File: config.mk
export PLATFORM = asap7
export DESIGN_NAME = puf_array_seq
export DESIGN_NICKNAME = d
export VERILOG_FILES = /design/src/rtl/puf_array_seq.sv
export SDC_FILE = /design/constraint.sdc
export NUM_CORES = 1
export LEC_CHECK = 0
export ABC_AREA = 1
export BUFFER_PORTS_ARGS = -buffer_cell BUFx2_ASAP7_75t_R
export CAP_MARGIN = 15
export CELL_PAD_IN_SITES_DETAIL_PLACEMENT = 1
export CELL_PAD_IN_SITES_GLOBAL_PLACEMENT = 2
export CORE_ASPECT_RATIO = 1.1
export CORE_MARGIN = 2
export CORE_UTILIZATION = 34
export CORNER = BC
export CTS_CLUSTER_DIAMETER = 10
export DETAILED_ROUTE_END_ITERATION = 8
export GPL_TIMING_DRIVEN = 0
export PLACE_DENSITY_LB_ADDON = 0.1
export SLEW_MARGIN = 10
export SYNTH_ARGS = -nofsm -noshare
export SYNTH_HDL_FRONTEND = slang
export SYNTH_SLANG_ARGS = --single-unit
File: constraint.sdc
# times in ps, capacitances in fF
create_clock -name clk -period 210 [get_ports clk]
set_input_delay 10.5 -clock clk [delete_from_list [all_inputs] [get_ports clk]]
set_output_delay 10.5 -clock clk [all_outputs]
set_load 1 [all_outputs]
File: src/rtl/puf_array_seq.sv
// PUF array controller: serially loaded challenge, per-PUF reset gating and
// majority-voted response collection over RESP_BITS rotated challenges.
module puf_array_seq #(
    parameter int N_PUF     = 4,
    parameter int SEL_W     = 2,
    parameter int CHAL_BITS = 128,
    parameter int RESP_BITS = 32,
    parameter int VOTES     = 3,
    parameter int RST_CYC   = 4
) (
    input  logic                 clk,
    input  logic                 rstn,
    input  logic                 si,
    input  logic                 si_en,
    output logic                 so,
    input  logic                 start,
    input  logic [SEL_W-1:0]     puf_sel,
    input  logic [1:0]           length_in,
    input  logic [7:0]           settle,
    output logic [CHAL_BITS-1:0] chal,
    output logic [1:0]           length,
    output logic [N_PUF-1:0]     puf_reset,
    input  logic [N_PUF-1:0]     puf_out,
    output logic                 busy,
    output logic                 done,
    output logic [RESP_BITS-1:0] resp,
    output logic                 resp_valid,
    output logic                 sel_err
);

    localparam int VC_W  = $clog2(VOTES + 1);
    localparam int BC_W  = $clog2(RESP_BITS + 1);
    localparam int RC_W  = $clog2(RST_CYC + 1);
    localparam int CYC_W = (RC_W > 8) ? RC_W : 8;

    typedef enum logic [2:0] {
        IDLE,
        RST,
        EVAL,
        SAMP,
        NEXT,
        DONE
    } state_t;

    state_t             state;
    state_t             state_nxt;
    logic [SEL_W-1:0]   sel_q;
    logic [7:0]         settle_q;
    logic [CYC_W-1:0]   cyc_cnt;
    logic [VC_W-1:0]    ones;
    logic [VC_W-1:0]    vote_cnt;
    logic [BC_W-1:0]    bit_cnt;
    logic               raw_bit;
    logic               sync_p0;
    logic               sync_p1;
    logic               sel_ok;
    logic               rst_last;
    logic               eval_last;
    logic               vote_last;
    logic               bit_last;
    logic               vote_bit;

    assign sel_ok    = (32'(puf_sel) < N_PUF);
    assign rst_last  = (cyc_cnt == CYC_W'(RST_CYC - 1));
    assign eval_last = (cyc_cnt == (CYC_W'(settle_q) - CYC_W'(1)));
    assign vote_last = (vote_cnt == VC_W'(VOTES - 1));
    assign bit_last  = (bit_cnt == BC_W'(RESP_BITS - 1));
    assign vote_bit  = (ones > VC_W'(VOTES / 2));

    assign so   = chal[CHAL_BITS-1];
    assign busy = (state != IDLE);
    assign done = (state == DONE);

    // Selected PUF output; sel_q never exceeds N_PUF-1 once latched
    always_comb begin
        raw_bit = 1'b0;
        for (int i = 0; i < N_PUF; i++) begin
            if (sel_q == SEL_W'(i)) raw_bit = puf_out[i];
        end
    end

    // Only the selected PUF is released, and only while it settles and is sampled
    always_comb begin
        puf_reset = '1;
        if (state == EVAL || state == SAMP) begin
            for (int i = 0; i < N_PUF; i++) begin
                if (sel_q == SEL_W'(i)) puf_reset[i] = 1'b0;
            end
        end
    end

    always_ff @(posedge clk or negedge rstn) begin
        if (!rstn) begin
            sync_p0 <= 1'b0;
            sync_p1 <= 1'b0;
        end else begin
            sync_p0 <= raw_bit;
            sync_p1 <= sync_p0;
        end
    end

    always_ff @(posedge clk or negedge rstn) begin
        if (!rstn) state <= IDLE;
        else       state <= state_nxt;
    end

    always_comb begin
        state_nxt = state;
        case (state)
            IDLE: if (start && sel_ok) state_nxt = RST;
            RST:  if (rst_last) state_nxt = EVAL;
            EVAL: if (eval_last) state_nxt = SAMP;
            SAMP: state_nxt = vote_last ? NEXT : RST;
            NEXT: state_nxt = bit_last ? DONE : RST;
            DONE: state_nxt = IDLE;
            default: state_nxt = IDLE;
        endcase
    end

    always_ff @(posedge clk or negedge rstn) begin
        if (!rstn) begin
            chal       <= '0;
            length     <= '0;
            sel_q      <= '0;
            settle_q   <= 8'd1;
            cyc_cnt    <= '0;
            ones       <= '0;
            vote_cnt   <= '0;
            bit_cnt    <= '0;
            resp       <= '0;
            resp_valid <= 1'b0;
            sel_err    <= 1'b0;
        end else begin
            case (state)
                IDLE: begin
                    cyc_cnt  <= '0;
                    ones     <= '0;
                    vote_cnt <= '0;
                    bit_cnt  <= '0;
                    if (si_en) chal <= {chal[CHAL_BITS-2:0], si};
                    if (start) begin
                        if (sel_ok) begin
                            sel_q      <= puf_sel;
                            length     <= length_in;
                            settle_q   <= (settle == 8'd0) ? 8'd1 : settle;
                            resp       <= '0;
                            resp_valid <= 1'b0;
                            sel_err    <= 1'b0;
                        end else begin
                            sel_err <= 1'b1;
                        end
                    end
                end
                RST:  cyc_cnt <= rst_last ? '0 : cyc_cnt + CYC_W'(1);
                EVAL: cyc_cnt <= eval_last ? '0 : cyc_cnt + CYC_W'(1);
                SAMP: begin
                    ones     <= ones + VC_W'(sync_p1);
                    vote_cnt <= vote_cnt + VC_W'(1);
                end
                NEXT: begin
                    resp     <= (resp << 1) | RESP_BITS'(vote_bit);
                    chal     <= {chal[CHAL_BITS-2:0], chal[CHAL_BITS-1]};
                    ones     <= '0;
                    vote_cnt <= '0;
                    bit_cnt  <= bit_cnt + BC_W'(1);
                    // raise valid together with the done pulse
                    if (bit_last) resp_valid <= 1'b1;
                end
                default: ;
            endcase
        end
    end

endmodule

==> impl_metrics.py <==
metrics = {
    "run_status": {
        "outcome": "complete, but fails checks",
        "violations": "setup timing",
    },
    "floorplan": {
        "coreArea_um2": 378,
        "die_x_um": 22.7,
        "die_area_um2": 560,
        "rows": 75,
        "fp.dieH_um": 24.6,
        "floorplan.initialDensity": 0.348,
        "io_pins": 192,
    },
    "routing": {
        "avgRoutedWirePerCell_um": 2.08,
        "drtAntennaViolNets": 0,
        "drtPass1Iterations": 4,
        "post-route-drc-count": 0,
        "drt-total-wl_um": 3260,
        "via_per_inst": 6.04,
        "drtIter0Drc": 145,
        "via_count": 9427,
    },
    "timing": {
        "slew_viol_final": 0,
        "setup_viol": 10,
        "max_clock_freq_ghz": 4.60,
        "post-route-period-util": 1.04,
        "finalClockSkew_ps": 4.77,
        "relSlewSlack": 0.394,
        "hold_viol_final": 0,
        "period_needed_ps": 217,
        "tns_ps": -56.3,
        "grt_setup_unrepaired": "true",
        "layout_setup_ws_ps": -7.39,
        "holdWs_ps": 6.45,
        "tightestPinTransition_ps": 194,
    },
    "worst_setup_path": {
        "worstPathCellList": "NAND2x2 > INVx4 > NAND2x2 > INVx3 > OAI21x1 > INVx2 > OAI21x1 > NOR2x1 > AOI21x1 > NOR2x2 > OAI21x1",
        "r2r_end": "cyc_cnt[1]",
        "required_ps": 259,
        "crit_path_end_kind": "flop",
        "slowest_stage": "DFFASRHQNx1",
        "reg2reg_slack_ps": -7,
        "critPathMaxFanout": 8,
        "crit_path_max_incr_delay_ps": 50,
        "start_kind": "flop",
        "path_class": "reg2reg",
        "cp.arrival_ps": 266,
        "crit_path_frequent_cell": "OAI21x1",
        "timing.rr.start": "settle_q[0]",
        "r2r_cells": 11,
    },
    "layout": {
        "drive_gt1_frac": 0.289,
        "layout_common_cells": "BUFx2 (268), INVx1 (206), DFFASRHQNx1 (196), TIEHIx1 (196), AO21x1 (147)",
        "antenna_cells": 0,
        "final_common_cell": "BUFx2",
        "syn2layout_area_growth_pct": 31.9,
        "fin_nets": 1421,
    },
    "power_and_ir_drop": {
        "pwr-share-comb": 0.458,
        "power_switching_mw": 2.19,
        "intPower_mw": 3.67,
        "p_clk_frac": 0.210,
        "power_mw": 5.86,
        "seqPwrFrac": 0.332,
        "power.density_nw_per_um2": 33800,
        "p_leak_nw": 83.1,
        "power_switching_share": 0.374,
        "vdd_drop_max_v": 0.00766,
    },
    "synth": {
        "netlist.area_leader.share": 0.565,
        "ys_types": 38,
        "yosys.area.top_type": "DFFASRHQNx1",
        "postSynthCellCount": 904,
        "synthTopCellsByArea": "DFFASRHQNx1 (57%), AO21x1 (9.8%), NOR2x1 (9.4%), INVx1 (7.0%), AO32x1 (3.2%)",
        "ys_seq_area_frac": 0.565,
        "syn-cell-area_um2": 131,
        "synth_seq_cells": 196,
        "syn_area_per_cell_um2": 0.145,
        "yosysWarnings": 1,
    },
    "placement": {
        "hpwl_um": 2350,
        "gp_congestion": 0.542,
        "port_buffers": 189,
    },
    "global_routing": {
        "grt_max_degree": 76,
        "first_global_vias": 9023,
        "gr-total-overflow": 0,
        "grt_pass1_wl_um": 5030,
        "track_usage": 0.0706,
    },
    "flow_run": {
        "drv_cap": 0,
    },
    "clocking": {
        "h-tree-depth": 4,
        "cts_sinks": 196,
        "clkTransAtPathRegs_ps": 15,
        "cts_made_buffers": 17,
        "cts_tree": "built",
        "clk_path_buf_depth": 2,
        "cts-root-buf": "BUFx4",
        "insertion_delay_ps": 66,
    },
    "worst_hold_path": {
        "hold_path.class": "in2reg",
        "min_to": "settle_q[0]",
        "hp-start": "settle[0]",
        "holdPathStages": 7,
    },
}
[routing by layer]
| metal | wire (um) | global-route usage | vias to the layer above |
|---|---|---|---|
| M1 | - | - | 3590 |
| M2 | 1300 | 0.156 | 5326 |
| M3 | 1560 | 0.138 | 383 |
| M4 | 270 | 0.0298 | 128 |
| M5 | 129 | 0.0233 | 0 |
| M6 | 0 | 0 | 0 |
| M7 | 0 | 0 | - |
[power groups by stage]
| stage | registers (mW) | logic (mW) | clock network, mW |
|---|---|---|---|
| 5_1_grt | 1.98 | 2.86 | 1.29 |
| 3_3_place_gp | 2.00 | 2.41 | 0 |
| 4_1_cts | 1.95 | 2.62 | 1.25 |
| 3_5_place_dp | 1.99 | 2.43 | 0 |
| 6_report | 1.95 | 2.69 | 1.23 |
| 2_1_floorplan | 1.96 | 1.75 | 0 |
[Yosys cell counts]
| cell type | instances |
|---|---|
| AND2x2 | 9 |
| AND3x1 | 18 |
| AND3x2 | 2 |
| AND4x1 | 1 |
| AO21x1 | 147 |
| AO221x1 | 1 |
| AO22x1 | 1 |
| AO31x2 | 2 |
| AO32x1 | 36 |
| AOI21x1 | 7 |
| AOI22x1 | 2 |
| BUFx2 | 28 |
| BUFx3 | 5 |
| BUFx4f | 11 |
| BUFx5 | 1 |
| BUFx6f | 1 |
| DFFASRHQNx1 | 196 |
| INVx1 | 209 |
| INVx2 | 1 |
| INVx3 | 1 |
| INVx4 | 1 |
| NAND2x1 | 24 |
| NAND2x2 | 3 |
| NAND3x1 | 3 |
| NAND3x2 | 1 |
| NOR2x1 | 141 |
| NOR2x2 | 3 |
| NOR3x1 | 4 |
| OA21x2 | 7 |
| OAI21x1 | 15 |
| OR2x2 | 1 |
| OR3x1 | 2 |
| OR4x1 | 4 |
| TIEHIx1 | 1 |
| TIELOx1 | 1 |
| XNOR2x2 | 3 |
| XOR2x1 | 2 |
| XOR2x2 | 9 |
[sequential cells by signal, summed over array words and instances (netlist names), 2 cells and up]
signal	flops
resp	32
state	3
ones	2
chal	128
settle_q	8
bit_cnt	6
length	2
sel_q	2
vote_cnt	2
cyc_cnt	8
[layout make-up]
cell class,count,area [um^2]
Clock inverter,4,0.350
Inverter,212,9.40
Fill cell,2542,205
Sequential cell,196,74.3
Tap cell,150,4.37
Multi-Input combinational cell,448,44.1
Tie cell,197,8.62
Clock buffer,27,5.31
Timing Repair Buffer,282,21.6
Buffer,46,5.38
[worst max path at each step]
stage	start	endpoint	slack (ps)	depth (start not counted)
finish	settle_q[0]	cyc_cnt[1]	-7	11
global route	settle_q[0]	cyc_cnt[3]	-16	11
CTS	settle_q[0]	cyc_cnt[3]	-9	11
detailed placement	settle_q[0]	cyc_cnt[3]	-24	10
global placement	rstn	settle_q[0]	-151	1
floorplan	settle_q[0]	cyc_cnt[0]	-6	11
[critical path: cells and delay by family, from the launching register on]
family / cells / cell delay [ps]
and+or+nand+nor: 4 / 72
AOI/OAI and AO/OA: 4 / 49
buffers and inverters: 3 / 26
DFF: 1 / 50
[through the flow]
stage,cells,util,instance area [um^2],setup slack (ps)
after floorplan,1099,-,140,-5.53
after global placement,1438,0.418,158,-151
after detailed placement,1440,0.420,159,-24.4
after CTS,1545,0.451,171,-9.18
after global routing,1562,0.458,173,-16.0
final,1562,0.458,173,-7.39
[timing repair]
item / in CTS / in global routing
gates cloned: 0 / 1
pin swaps: 4 / 4
gates resized for setup: 34 / 17
hold buffers: 66 / 0
endpoints found under the setup margin: 138 / 108
hold endpoints to repair: 114 / 0
setup buffers: 8 / 16
[logic make-up (layout without fill, tap and decap cells)]
group                  after synthesis  after routing  share of synthesized area
buffers and inverters              258            571                      0.102
AO/OA/AOI/OAI                      218            218                      0.163
flip-flops                         196            196                      0.565
other                                2            197                   0.000665
AND/OR/NAND/NOR                    216            216                      0.153
XOR/XNOR                            14             14                     0.0173
Note: power is estimated with default switching activity, not from simulation.
